The PDK used here is IHP SG13G2 with a modified .lib file: the timing, capacitance and power values were changed, while the .lef, .gds and wire RC files are unchanged. All results below are for the modified .lib, and differ from what the original PDK gives.

## src/rtl/dcache_miss_ctrl.sv

```systemverilog
// Data-cache miss controller: stalls on a miss, writes back a dirty victim, refills the block word by word.
// Latency: clean miss costs WORDS+2 stalled cycles with zero-wait memory, plus WORDS for a dirty victim; memory waits via mem_ack.
module dcache_miss_ctrl #(
    parameter int WORDS = 4,
    parameter int CNT_W = 16,
    localparam int IW = $clog2(WORDS)
) (
    input  logic             clk,
    input  logic             rst_n,
    input  logic             MemRead,
    input  logic             MemWrite,
    input  logic [31:0]      aluRslt,
    input  logic             hit,
    input  logic             dirty,
    input  logic [31:0]      victim_addr,
    input  logic [31:0]      wb_data,
    output logic             stall,
    output logic [IW-1:0]    wb_idx,
    output logic             fill_we,
    output logic [IW-1:0]    fill_idx,
    output logic [31:0]      fill_data,
    output logic             tag_we,
    output logic             mem_req,
    output logic             mem_we,
    output logic [31:0]      mem_addr,
    output logic [31:0]      mem_wdata,
    input  logic             mem_ack,
    input  logic [31:0]      mem_rdata,
    output logic [CNT_W-1:0] miss_count
);

    typedef enum logic [1:0] {
        S_IDLE,
        S_WB,
        S_FILL,
        S_DONE
    } state_t;

    state_t           r_state;
    logic [IW-1:0]    r_cnt;
    logic [CNT_W-1:0] r_miss_count;

    logic        w_access;
    logic        w_miss;
    logic        w_last;
    logic [31:0] w_word_off;
    logic [31:0] w_blk_base;

    assign w_access   = MemRead | MemWrite;
    assign w_miss     = w_access & ~hit;
    assign w_last     = (r_cnt == IW'(WORDS - 1));
    assign w_word_off = {{(30 - IW){1'b0}}, r_cnt, 2'b00};
    assign w_blk_base = aluRslt & ~32'(WORDS * 4 - 1);

    always_ff @(posedge clk or negedge rst_n) begin
        if (!rst_n) begin
            r_state      <= S_IDLE;
            r_cnt        <= '0;
            r_miss_count <= '0;
        end else begin
            case (r_state)
                S_IDLE: begin
                    if (w_miss) begin
                        r_state <= dirty ? S_WB : S_FILL;
                        r_cnt   <= '0;
                        if (r_miss_count != '1)
                            r_miss_count <= r_miss_count + 1'b1;
                    end
                end
                S_WB: begin
                    if (mem_ack) begin
                        r_cnt <= r_cnt + 1'b1;
                        if (w_last) begin
                            r_state <= S_FILL;
                            r_cnt   <= '0;
                        end
                    end
                end
                S_FILL: begin
                    if (mem_ack) begin
                        r_cnt <= r_cnt + 1'b1;
                        if (w_last)
                            r_state <= S_DONE;
                    end
                end
                S_DONE:  r_state <= S_IDLE;
                default: r_state <= S_IDLE;
            endcase
        end
    end

    // Memory-side outputs depend only on state and counter so they hold steady across wait cycles.
    always_comb begin
        mem_req  = 1'b0;
        mem_we   = 1'b0;
        mem_addr = '0;
        wb_idx   = '0;
        fill_idx = '0;
        fill_we  = 1'b0;
        tag_we   = 1'b0;
        case (r_state)
            S_WB: begin
                mem_req  = 1'b1;
                mem_we   = 1'b1;
                mem_addr = victim_addr + w_word_off;
                wb_idx   = r_cnt;
            end
            S_FILL: begin
                mem_req  = 1'b1;
                mem_addr = w_blk_base | w_word_off;
                fill_idx = r_cnt;
                fill_we  = mem_ack;
            end
            S_DONE:  tag_we = 1'b1;
            default: ;
        endcase
    end

    assign stall      = (r_state != S_IDLE) | w_miss;
    assign fill_data  = mem_rdata;
    assign mem_wdata  = wb_data;
    assign miss_count = r_miss_count;

endmodule

```

## config.mk

```make
export PLATFORM = ihp-sg13g2
export DESIGN_NAME = dcache_miss_ctrl
export DESIGN_NICKNAME = d
export VERILOG_FILES = /design/src/rtl/dcache_miss_ctrl.sv
export SDC_FILE = /design/constraint.sdc
export NUM_CORES = 1
export LEC_CHECK = 0
export BUFFER_PORTS_ARGS = -buffer_cell sg13g2_buf_1
export CORE_AREA = 35 35 136 139
export CTS_CLUSTER_DIAMETER = 50
export DETAILED_ROUTE_END_ITERATION = 8
export DIE_AREA = 0 0 171 174
export GPL_ROUTABILITY_DRIVEN = 0
export GPL_TIMING_DRIVEN = 0
export LIB_FILES = /design/modified/sg13g2_stdcell_typ_1p20V_25C.lib
export PLACE_DENSITY = 0.82
export SYNTH_ARGS = -nofsm -noshare
export SYNTH_HDL_FRONTEND = slang
export SYNTH_SLANG_ARGS = --single-unit
```

## constraint.sdc

```tcl
create_clock -name clk -period 1.3 [get_ports clk]
set_input_delay 0.195 -clock clk [delete_from_list [all_inputs] [get_ports clk]]
set_output_delay 0.195 -clock clk [all_outputs]
set_load 0.05 [all_outputs]
```

## ihp-sg13g2_excerpts/config.mk

```make
# Some lines of ihp-sg13g2/config.mk
# A value set with ?= is a default, which the design's own settings replace.
export DONT_USE_CELLS += \
sg13g2_lgcp_1 \
sg13g2_sighold \
sg13g2_slgcp_1 \
sg13g2_dfrbp_2
export MIN_ROUTING_LAYER    ?= Metal2
export MAX_ROUTING_LAYER    ?= Metal5
```

## ihp-sg13g2_excerpts/tech.lef

```lef
# Some lines of ihp-sg13g2/lef/sg13g2_tech.lef
LAYER Metal1
  TYPE ROUTING ;
  DIRECTION HORIZONTAL ;
  PITCH 0.42 ;
  WIDTH 0.16 ;
END Metal1
LAYER Metal2
  TYPE ROUTING ;
  DIRECTION VERTICAL ;
  PITCH 0.48 ;
  WIDTH 0.20 ;
END Metal2
LAYER Metal3
  TYPE ROUTING ;
  DIRECTION HORIZONTAL ;
  PITCH 0.42 ;
  WIDTH 0.20 ;
END Metal3
LAYER Metal4
  TYPE ROUTING ;
  DIRECTION VERTICAL ;
  PITCH 0.48 ;
  WIDTH 0.20 ;
END Metal4
LAYER Metal5
  TYPE ROUTING ;
  DIRECTION HORIZONTAL ;
  PITCH 0.42 ;
  WIDTH 0.20 ;
END Metal5
# Some lines of ihp-sg13g2/lef/sg13g2_stdcell.lef
SITE CoreSite
  CLASS CORE ;
  SIZE 0.48 BY 3.78 ;
END CoreSite
```

## ihp-sg13g2_excerpts/setRC.tcl

```tcl
# Some lines of ihp-sg13g2/setRC.tcl
# kohm/um and pF/um, for estimates until the routed wires are extracted.
set_layer_rc -layer Metal2 -resistance 2.53519E-03 -capacitance 1.69121E-04
set_layer_rc -layer Metal3 -resistance 1.54329E-03 -capacitance 1.82832E-04
set_layer_rc -layer Metal4 -resistance 6.31424E-04 -capacitance 1.66454E-04
set_layer_rc -layer Metal5 -resistance 6.84051E-04 -capacitance 8.57431E-05
set_wire_rc -signal -resistance 2.07259E-03 -capacitance 1.73072E-04
set_wire_rc -clock -resistance 2.48603E-03 -capacitance 1.44812E-04
```

## ihp-sg13g2_excerpts/modified/cells.lib

```liberty
/* modified .lib (not the original values) */
/* An excerpt, not the whole library; the values are the modified ones that the flow read. Cells:
   for some kinds of gate, the type with the most instances after synthesis. Some cells of the worst
   setup path after layout are included. Some of that path's arcs have their delay table, with only
   the index points near the path's slews and loads. Of an arc's conditions, only those that set its
   delay on the path are kept. Further tables are examples, with their first few index points only.
   Everything else is left out. */
/* /design/modified/sg13g2_stdcell_typ_1p20V_25C.lib (modified) */
library (sg13g2_stdcell_typ_1p20V_25C) {
  delay_model : table_lookup;
  capacitive_load_unit (1,pf);
  leakage_power_unit : "1pW";
  time_unit : "1ns";
  voltage_unit : "1V";
  input_threshold_pct_fall : 50;
  input_threshold_pct_rise : 50;
  nom_voltage : 1.2;
  output_threshold_pct_fall : 50;
  output_threshold_pct_rise : 50;
  slew_lower_threshold_pct_fall : 20;
  slew_lower_threshold_pct_rise : 20;
  slew_upper_threshold_pct_fall : 80;
  slew_upper_threshold_pct_rise : 80;
  power_lut_template (POWER_7x7ds1) {
    variable_1 : input_transition_time;
    variable_2 : total_output_net_capacitance;
  }
  lu_table_template (TIMING_DELAY_7x7ds1) {
    variable_1 : input_net_transition;
    variable_2 : total_output_net_capacitance;
  }
  power_lut_template (passive_POWER_7x1ds1) {
    variable_1 : input_transition_time;
  }
  cell (sg13g2_a21o_1) {
    area : 12.7008;
    cell_leakage_power : 389.408;
    pin (X) {
      direction : "output";
      function : "((A1*A2)+B1)";
      timing () {
        related_pin : "A1";
        timing_sense : positive_unate;
        timing_type : combinational;
        cell_rise (TIMING_DELAY_7x7ds1) {
          index_1 ("0.0186, 0.0966, 0.174");
          index_2 ("0.001, 0.0234, 0.039");
          values ( \
            "0.0678457, 0.127226, 0.164197", \
            "0.0979801, 0.157466, 0.194419", \
            "0.119336, 0.179765, 0.216747" \
          );
        }
      }
    }
    pin (A1) {
      direction : "input";
      capacitance : 0.00293499;
    }
    pin (A2) {
      direction : "input";
      capacitance : 0.00303193;
    }
    pin (B1) {
      direction : "input";
      capacitance : 0.00284216;
    }
  }
  cell (sg13g2_and2_1) {
    area : 9.072;
    cell_leakage_power : 220.176;
    pin (X) {
      direction : "output";
      function : "(A*B)";
      timing () {
        related_pin : "A";
        timing_sense : positive_unate;
        timing_type : combinational;
        cell_rise (TIMING_DELAY_7x7ds1) {
          index_1 ("0.0186, 0.0966");
          index_2 ("0.001, 0.0234");
          values ( \
            "0.0450823, 0.0918558", \
            "0.0669713, 0.114407" \
          );
        }
      }
    }
    pin (A) {
      direction : "input";
      capacitance : 0.0032799;
    }
    pin (B) {
      direction : "input";
      capacitance : 0.00327159;
    }
  }
  cell (sg13g2_buf_1) {
    area : 7.2576;
    cell_leakage_power : 131.277;
    pin (X) {
      direction : "output";
      function : "A";
      internal_power () {
        related_pin : "A";
        rise_power (POWER_7x7ds1) {
          index_1 ("0.0186, 0.0966");
          index_2 ("0.001, 0.0234");
          values ( \
            "0.00662873, 0.00710433", \
            "0.00631394, 0.00670377" \
          );
        }
      }
    }
    pin (A) {
      direction : "input";
      capacitance : 0.00230866;
    }
  }
  cell (sg13g2_buf_16) {
    area : 45.36;
    pin (X) {
      direction : "output";
      function : "A";
      timing () {
        related_pin : "A";
        timing_sense : positive_unate;
        timing_type : combinational;
        cell_rise (TIMING_DELAY_7x7ds1) {
          index_1 ("0.0186, 0.0966, 0.174");
          index_2 ("0.001, 0.3744, 0.624");
          values ( \
            "0.0610069, 0.141637, 0.189663", \
            "0.102035, 0.183966, 0.231891", \
            "0.128648, 0.212777, 0.260489" \
          );
        }
      }
    }
    pin (A) {
      direction : "input";
      capacitance : 0.0173909;
    }
  }
  cell (sg13g2_dfrbpq_1) {
    area : 48.9888;
    cell_leakage_power : 1102.71;
    pin (Q) {
      direction : "output";
      function : "IQ";
    }
    pin (CLK) {
      direction : "input";
      capacitance : 0.00232653;
      internal_power () {
        rise_power (passive_POWER_7x1ds1) {
          index_1 ("0.0186, 0.0966, 0.174");
          values ( \
            "0.0125934, 0.012153, 0.0121831" \
          );
        }
      }
    }
    pin (D) {
      direction : "input";
      capacitance : 0.00119248;
    }
    pin (RESET_B) {
      direction : "input";
      capacitance : 0.00427279;
    }
    ff (IQ,IQN) {
      clear : "RESET_B'";
      clocked_on : "CLK";
      next_state : "D";
    }
  }
  cell (sg13g2_dfrbpq_2) {
    area : 50.8032;
    pin (Q) {
      direction : "output";
      function : "IQ";
      timing () {
        related_pin : "CLK";
        timing_sense : non_unate;
        timing_type : rising_edge;
        cell_rise (TIMING_DELAY_7x7ds1) {
          index_1 ("0.0186, 0.0966");
          index_2 ("0.001, 0.0468, 0.078");
          values ( \
            "0.159105, 0.227283, 0.268664", \
            "0.194777, 0.262946, 0.304295" \
          );
        }
      }
    }
    pin (CLK) {
      direction : "input";
      capacitance : 0.00233441;
    }
    pin (D) {
      direction : "input";
      capacitance : 0.00119556;
    }
    pin (RESET_B) {
      direction : "input";
      capacitance : 0.0043098;
    }
    ff (IQ,IQN) {
      clear : "RESET_B'";
      clocked_on : "CLK";
      next_state : "D";
    }
  }
  cell (sg13g2_inv_1) {
    area : 5.4432;
    cell_leakage_power : 85.6844;
    pin (Y) {
      direction : "output";
      function : "!(A)";
      timing () {
        related_pin : "A";
        timing_sense : negative_unate;
        timing_type : combinational;
        cell_rise (TIMING_DELAY_7x7ds1) {
          index_1 ("0.0186, 0.0966");
          index_2 ("0.001, 0.0234");
          values ( \
            "0.0152179, 0.0628237", \
            "0.0294767, 0.0942605" \
          );
        }
      }
    }
    pin (A) {
      direction : "input";
      capacitance : 0.00298215;
    }
  }
  cell (sg13g2_mux2_1) {
    area : 18.144;
    cell_leakage_power : 561.653;
    pin (X) {
      direction : "output";
      function : "(!S*A0)+(S*A1)";
      timing () {
        related_pin : "A0";
        timing_sense : positive_unate;
        timing_type : combinational;
        cell_rise (TIMING_DELAY_7x7ds1) {
          index_1 ("0.0186, 0.0966");
          index_2 ("0.001, 0.0234");
          values ( \
            "0.0513233, 0.0972002", \
            "0.0743939, 0.120487" \
          );
        }
      }
    }
    pin (A0) {
      direction : "input";
      capacitance : 0.00250249;
    }
    pin (A1) {
      direction : "input";
      capacitance : 0.00259615;
    }
    pin (S) {
      direction : "input";
      capacitance : 0.00454528;
    }
  }
  cell (sg13g2_nand2_1) {
    area : 7.2576;
    cell_leakage_power : 101.557;
    pin (Y) {
      direction : "output";
      function : "!(A*B)";
      internal_power () {
        related_pin : "B";
        rise_power (POWER_7x7ds1) {
          index_1 ("0.0186, 0.0966, 0.174");
          index_2 ("0.001, 0.0234");
          values ( \
            "0.00193733, 0.00208386", \
            "0.00178582, 0.00194866", \
            "0.00190137, 0.00188742" \
          );
        }
      }
    }
    pin (A) {
      direction : "input";
      capacitance : 0.00251076;
    }
    pin (B) {
      direction : "input";
      capacitance : 0.00259096;
    }
  }
  cell (sg13g2_nand4_1) {
    area : 10.8864;
    pin (Y) {
      direction : "output";
      function : "!(A*B*C*D)";
      timing () {
        related_pin : "A";
        timing_sense : negative_unate;
        timing_type : combinational;
        cell_fall (TIMING_DELAY_7x7ds1) {
          index_1 ("0.0186, 0.0966, 0.174");
          index_2 ("0.001, 0.0234");
          values ( \
            "0.062285, 0.257469", \
            "0.0907793, 0.293756", \
            "0.110856, 0.329992" \
          );
        }
      }
    }
    pin (A) {
      direction : "input";
      capacitance : 0.0024978;
    }
    pin (B) {
      direction : "input";
      capacitance : 0.002619;
    }
    pin (C) {
      direction : "input";
      capacitance : 0.00263529;
    }
    pin (D) {
      direction : "input";
      capacitance : 0.00260943;
    }
  }
  cell (sg13g2_nor2_1) {
    area : 7.2576;
    cell_leakage_power : 204.821;
    pin (Y) {
      direction : "output";
      function : "!(A+B)";
      timing () {
        related_pin : "A";
        timing_sense : negative_unate;
        timing_type : combinational;
        cell_fall (TIMING_DELAY_7x7ds1) {
          index_1 ("0.0186, 0.0966, 0.174");
          index_2 ("0.001, 0.0234");
          values ( \
            "0.016597, 0.0505953", \
            "0.0339482, 0.081343", \
            "0.0438985, 0.104706" \
          );
        }
      }
    }
    pin (A) {
      direction : "input";
      capacitance : 0.00273661;
    }
    pin (B) {
      direction : "input";
      capacitance : 0.00262715;
    }
  }
  cell (sg13g2_nor4_2) {
    area : 21.7728;
    pin (Y) {
      direction : "output";
      function : "!(A+B+C+D)";
      timing () {
        related_pin : "A";
        timing_sense : negative_unate;
        timing_type : combinational;
        cell_rise (TIMING_DELAY_7x7ds1) {
          index_1 ("0.0186, 0.0966");
          index_2 ("0.001, 0.0468");
          values ( \
            "0.0733946, 0.254835", \
            "0.0901956, 0.271999" \
          );
        }
      }
    }
    pin (A) {
      direction : "input";
      capacitance : 0.00518299;
    }
    pin (B) {
      direction : "input";
      capacitance : 0.00514544;
    }
    pin (C) {
      direction : "input";
      capacitance : 0.00510485;
    }
    pin (D) {
      direction : "input";
      capacitance : 0.00498057;
    }
  }
  cell (sg13g2_o21ai_1) {
    area : 9.072;
    cell_leakage_power : 159.566;
    pin (Y) {
      direction : "output";
      function : "!((A1+A2)*B1)";
      timing () {
        related_pin : "A2";
        timing_sense : negative_unate;
        timing_type : combinational;
        cell_rise (TIMING_DELAY_7x7ds1) {
          index_1 ("0.0186, 0.0966");
          index_2 ("0.001, 0.0234");
          values ( \
            "0.046787, 0.173091", \
            "0.0703179, 0.201594" \
          );
        }
      }
    }
    pin (A1) {
      direction : "input";
      capacitance : 0.00286582;
    }
    pin (A2) {
      direction : "input";
      capacitance : 0.00283951;
    }
    pin (B1) {
      direction : "input";
      capacitance : 0.00272819;
    }
  }
  cell (sg13g2_or2_1) {
    area : 9.072;
    cell_leakage_power : 128.682;
    pin (X) {
      direction : "output";
      function : "(A+B)";
      timing () {
        related_pin : "A";
        timing_sense : positive_unate;
        timing_type : combinational;
        cell_rise (TIMING_DELAY_7x7ds1) {
          index_1 ("0.0186, 0.0966");
          index_2 ("0.001, 0.0234");
          values ( \
            "0.0383294, 0.0831919", \
            "0.0636007, 0.108819" \
          );
        }
      }
    }
    pin (A) {
      direction : "input";
      capacitance : 0.00283906;
    }
    pin (B) {
      direction : "input";
      capacitance : 0.00264169;
    }
  }
  cell (sg13g2_xor2_1) {
    area : 14.5152;
    cell_leakage_power : 264.288;
    pin (X) {
      direction : "output";
      function : "(A^B)";
      timing () {
        related_pin : "B";
        timing_sense : positive_unate;
        timing_type : combinational;
        when : "!A";
        cell_fall (TIMING_DELAY_7x7ds1) {
          index_1 ("0.0966, 0.174");
          index_2 ("0.001, 0.0234, 0.039");
          values ( \
            "0.0830117, 0.129155, 0.155419", \
            "0.0987404, 0.146045, 0.172624" \
          );
        }
      }
    }
    pin (A) {
      direction : "input";
      capacitance : 0.00591763;
    }
    pin (B) {
      direction : "input";
      capacitance : 0.00528968;
    }
  }
}
```

Results with the modified .lib:
* The excerpt's cells in the synthesized netlist
Cells by type:
- buf_1 | count 73, total area 529.8 sq um
- nand2_1 | count 50, total area 362.9 sq um
- o21ai_1 | count 27, total area 244.9 sq um
- xor2_1 | count 24, total area 348.4 sq um
- dfrbpq_1 | count 20, total area 979.8 sq um
- nand4_1 | count 15, total area 163.3 sq um
- and2_1 | count 13, total area 117.9 sq um
- nor2_1 | count 11, total area 79.8 sq um
- a21o_1 | count 10, total area 127.0 sq um
- or2_1 | count 5, total area 45.4 sq um
- inv_1 | count 5, total area 27.2 sq um
- mux2_1 | count 4, total area 72.6 sq um
- nor4_2 | count 3, total area 65.3 sq um
- types not in the excerpt (15) | count 63, total area 687.6 sq um
- total | count 323, total area 3851.9 sq um

* Worst setup path after layout, arc by arc
Extracted parasitics: loads include the wires, and delays are computed at the effective capacitance, not at the whole load.
Start of the path: kind register to output, launch clock arrival 0.2020 ns
Arcs:
- dfrbpq_2 | pins CLK->Q, edge in and out rise->rise, wire delay to the input 0.0000 ns, input transition 0.0392 ns, load 0.0131 pF, arc delay 0.1865 ns
- nor2_1 | pins A->Y, edge in and out rise->fall, wire delay to the input 0.0002 ns, input transition 0.0382 ns, load 0.0217 pF, arc delay 0.0553 ns
- nor4_2 | pins A->Y, edge in and out fall->rise, wire delay to the input 0.0001 ns, input transition 0.0555 ns, load 0.0146 pF, arc delay 0.1352 ns
- buf_8 | pins A->X, edge in and out rise->rise, wire delay to the input 0.0002 ns, input transition 0.1186 ns, load 0.0502 pF, arc delay 0.1309 ns
- buf_16 | pins A->X, edge in and out rise->rise, wire delay to the input 0.0007 ns, input transition 0.0443 ns, load 0.0334 pF, arc delay 0.0814 ns
- buf_16 | pins A->X, edge in and out rise->rise, wire delay to the input 0.0007 ns, input transition 0.0253 ns, load 0.0351 pF, arc delay 0.0717 ns
- nand4_1 | pins A->Y, edge in and out rise->fall, wire delay to the input 0.0008 ns, input transition 0.0247 ns, load 0.0075 pF, arc delay 0.1212 ns
- xor2_1 | pins B->X, edge in and out fall->fall, wire delay to the input 0.0001 ns, input transition 0.1261 ns, load 0.0054 pF, arc delay 0.0981 ns
- o21ai_1 | pins A2->Y, edge in and out fall->rise, wire delay to the input 0.0000 ns, input transition 0.0502 ns, load 0.0118 pF, arc delay 0.1180 ns
- buf_8 | pins A->X, edge in and out rise->rise, wire delay to the input 0.0002 ns, input transition 0.1209 ns, load 0.0581 pF, arc delay 0.1350 ns
End of the path: data arrival time 1.3394 ns, data required time 1.1050 ns, path slack -0.2344 ns

Results with the modified .lib:
==> impl.org <==
** Routing
- Metal4 routed wirelength :: about 830 um
- After detailed routing, the average wire length per cell comes to 37.42 um.
- Detailed-route via count :: 3034
- Metal3 routed wirelength :: 8928 um
- The count of nets left with antenna violations once routing finished came out at 0.
- The routed design has a little over 20000 um of wire.
- After detailed routing, the number of vias per cell comes to roughly 5.5.
- After detailed routing, the wire length on Metal2 is 10860 um.
- The first routing iteration left 210 violations.
- Initial DRT Pass Iterations :: 4
- In the routed design, unresolved DRC markers number 0.

** Pwr
- Maximum resistive drop on vdd :: 9.140 mV
- Power spread over the standard cell area amounts to a little under 800 nW/um2.
- Overall power consumption after layout is estimated at 4957 uW.
- LEAKAGE :: 0.4541 uW

** Floorplan
- Starting utilization of the core area :: 0.3888
- Number of placed I/O pins :: 256
- Total die area :: between 20000 and 30000 um2
- Standard-cell rows :: 26
- The die is 171 um wide.
- The floorplan step defined a core boundary enclosing just under 10000 um2.
- The die is ~170 um tall.
- Tapcells inserted :: 0

** Worst setup path
- Data required time of the worst path :: 1.11 ns
- For the worst setup path, the data arrival time is ~1.3 ns.
- The largest single stage delay on the critical path is 0.19 ns.
- On the critical path, the stage with the largest delay is an instance of sg13g2_dfrbpq_2.
- Beginning of the worst register-to-register path :: r_state[1]
- Nature of the critical path endpoint :: output pin
- The signal on the critical path passes through nor2_1 > nor4_2 > buf_8 > buf_16 > buf_16 > nand4_1 > xor2_1 > o21ai_1 > buf_8.
- Worst Setup SP :: r_cnt[1]
- Of all nets on the critical path, the largest fanout is 8.
- Critical setup path kind :: flop to output pin
- Crit path launch type :: flop

** Synth
- Fraction of synthesized cell area taken by the top area cell type :: 0.2544
- Netlist area before placement :: 3852 um2
- Count of synthesis-stage warnings from yosys :: 1
- Number of flip-flops and latches in the synthesized netlist :: 20
- Commonest cells in the netlist :: 73 x sg13g2_buf_1, 50 x sg13g2_nand2_1, 27 x sg13g2_o21ai_1
- Sorting the synthesized cells by area gives the leading types as sg13g2_dfrbpq_1 25%, sg13g2_buf_1 14%, sg13g2_nand2_1 9.4%.
- Of all cell types, the one taking the most synthesized area is sg13g2_dfrbpq_1.
- By area, the combinational part of the netlist is dominated by simple AND/OR/NAND/NOR gates.
- Instance count of the mapped netlist :: 323
- Synthesized-area fraction occupied by ao, oa, aoi and oai cells :: 0.1257
- Measured against the total synthesized area, the mux share comes to 0.01884.
- Number of unique standard cell types used by synthesis :: 28
- In this run the mean area of a mapped cell was about 12 um2.
- Simple-gate portion of the synthesized area :: 0.3123
- Part of the Yosys area used for sequential elements :: 0.2544
- Among all cell types in the netlist, the one instantiated most often is sg13g2_buf_1.
- Prevailing post-synth register cell :: sg13g2_dfrbpq_1
- Syn nets :: 458
- Of the total synthesized cell area, the portion taken by XOR and XNOR cells is 0.1319.

** Clocking
- # hold bufs at CTS :: 0
- Clock tree synthesis inserted a total of 5 buffers.
- TritonCTS built the clock tree.
- Reg clk slew, reported paths :: 0.04 ns
- Root buf cell :: sg13g2_buf_4
- CTS max path bufs :: 2
- H-tree depth reported by CTS :: 2
- Worst skew pair latency :: 0.20 ns
- Sink Count :: 20

** GRT
- Vias in the first global route :: ~2.8k
- The total overflow left after global routing is 0.
- Total global-route track usage :: 0.08378
- Number of antenna violations at the first check in global routing :: 0
- First-pass GRT wire length :: 26110 um
- Entering global routing, the biggest net connects 9 pins.

** STA
- Number of hold violations in the final report :: 0
- Maximum achievable frequency :: 651.7 MHz
- Pins over their fanout limit :: 0
- Subtracting the final worst setup slack from the clock period gives 1.534 ns.
- Worst setup skew after layout :: 0.002467 ns
- Final setup violation count :: 27
- Worst setup margin :: -0.2344 ns
- Fin. max-slew vios :: 0
- Part of the cycle the worst path needs :: 1.180
- The worst pin sits at a relative slew slack of 0.8826.
- At the pin with the least slew margin, the transition time is 0.2943 ns.
- Setup repair after global routing could not meet its margin everywhere.

** Layout
- Number of nets in the finished design :: 685
- With fillers left out, the area of the finished cells amounts to between 6000 and 7000 um2.
- Once layout is complete, the utilization of the core stands at 0.6469.
- The repair_antennas step left the layout with diodes totalling 0.
- Area delta synth->final :: 66.37%
- In the final layout, the share of cells above drive strength 1 is 0.1597.

** Min path
- Hold path start :: dirty
- Hold WC Path Type :: input port to flop

** Status
- Failing checks :: negative setup slack
- Outcome :: finished with violations

** Placed design
- Timing analysis after detailed placement gives a worst setup slack of -0.5652 ns.
- IO buf count :: ~190
- The wire-length estimate of the detail-placed layout is approximately 16000 um.
- Standard cell area after detailed placement :: 5309 um2

** Job
- Across the run, the number of max-cap violations was 0.
-- where the power goes --
part,internal [uW],total [uW],switching (uW)
logic,1530,3430,1900
registers,1150,1210,64.3
clock network,193,317,123
-- logic make-up after synthesis --
logic type	Yosys count
xor gates and xnor gates	35
muxes	4
AOI/OAI and AO/OA	49
DFF	20
buffers and inverters	81
and+or+nand+nor	134
-- metrics by stage --
stage	setup TNS [ns]	instances	hold slack, ns
finish	-4.261	551	0.2015
global route	-6.531	551	0.2062
CTS	-3.474	546	0.1967
detailed placement	-10.68	523	0.2524
global placement	-4.946	510	0.2469
floorplan	-0.2986	323	0.2759
-- critical path, delay by kind of cell, from the launching register on --
kind / cells / cell delay [ns]
AOI/OAI and AO/OA: 1 / 0.12
xor gates and xnor gates: 1 / 0.10
and+or+nand+nor: 3 / 0.32
buffers and inverters: 4 / 0.41
DFF: 1 / 0.19
-- repair_timing --
action	4_1_cts	5_1_grt
gates resized for setup	131	29
setup endpoints to repair	40	37
pin swaps	21	22
setup buffers	17	7
-- final timing paths --
| check | slack, ns | to | cells past startpoint |
|---|---|---|---|
| worst min-delay path | 0.20 | r_state[1] | 4 |
| min in group asynchronous | 0.36 | r_state[0] | 2 |
| worst max register to register | 0.07 | miss_count[11] | 8 |
| worst min register to register | 0.26 | miss_count[7] | 1 |
| max in group asynchronous | 0.65 | miss_count[3] | 3 |
| worst max-delay path | -0.23 | mem_addr[23] | 9 |
-- routing by layer --
layer   part of all wire  global-route usage  vias to the layer above
Metal1                 -                   -                     1498
Metal5                 0                   0                        -
Metal3              0.43              0.1285                      151
Metal4             0.040                   0                        0
Metal2              0.53              0.2146                     1385
-- flip-flops by register name, indices dropped and copies added, names as in the netlist --
signal and flops:
miss_count 16, r_cnt 2, r_state 2
-- cell usage in the layout (no fill, tap or decap), types with 11 or more instances in the layout --
cell type        synthesis  final
sg13g2_buf_1            73    233
sg13g2_nand2_1          50     45
sg13g2_buf_8             1     38
sg13g2_o21ai_1          27     27
sg13g2_xor2_1           24     24
sg13g2_nand3_1          21     21
sg13g2_buf_2             1     19
sg13g2_dfrbpq_1         20     17
sg13g2_nand4_1          15     15
sg13g2_and2_1           13     13
sg13g2_xnor2_1          11     11
-- final cells by class --
| type | instances | area, um2 |
|---|---|---|
| fill | 503 | 3498 |
| timing repair buffer | 221 | 2355 |
| multi-input combinational | 222 | 2308 |
| sequential | 20 | 985.2 |
| buffer | 75 | 636.9 |
| clock buffer | 8 | 94.35 |
| inverter | 5 | 29.03 |
No activity file was read; power rests on OpenSTA's default activity.
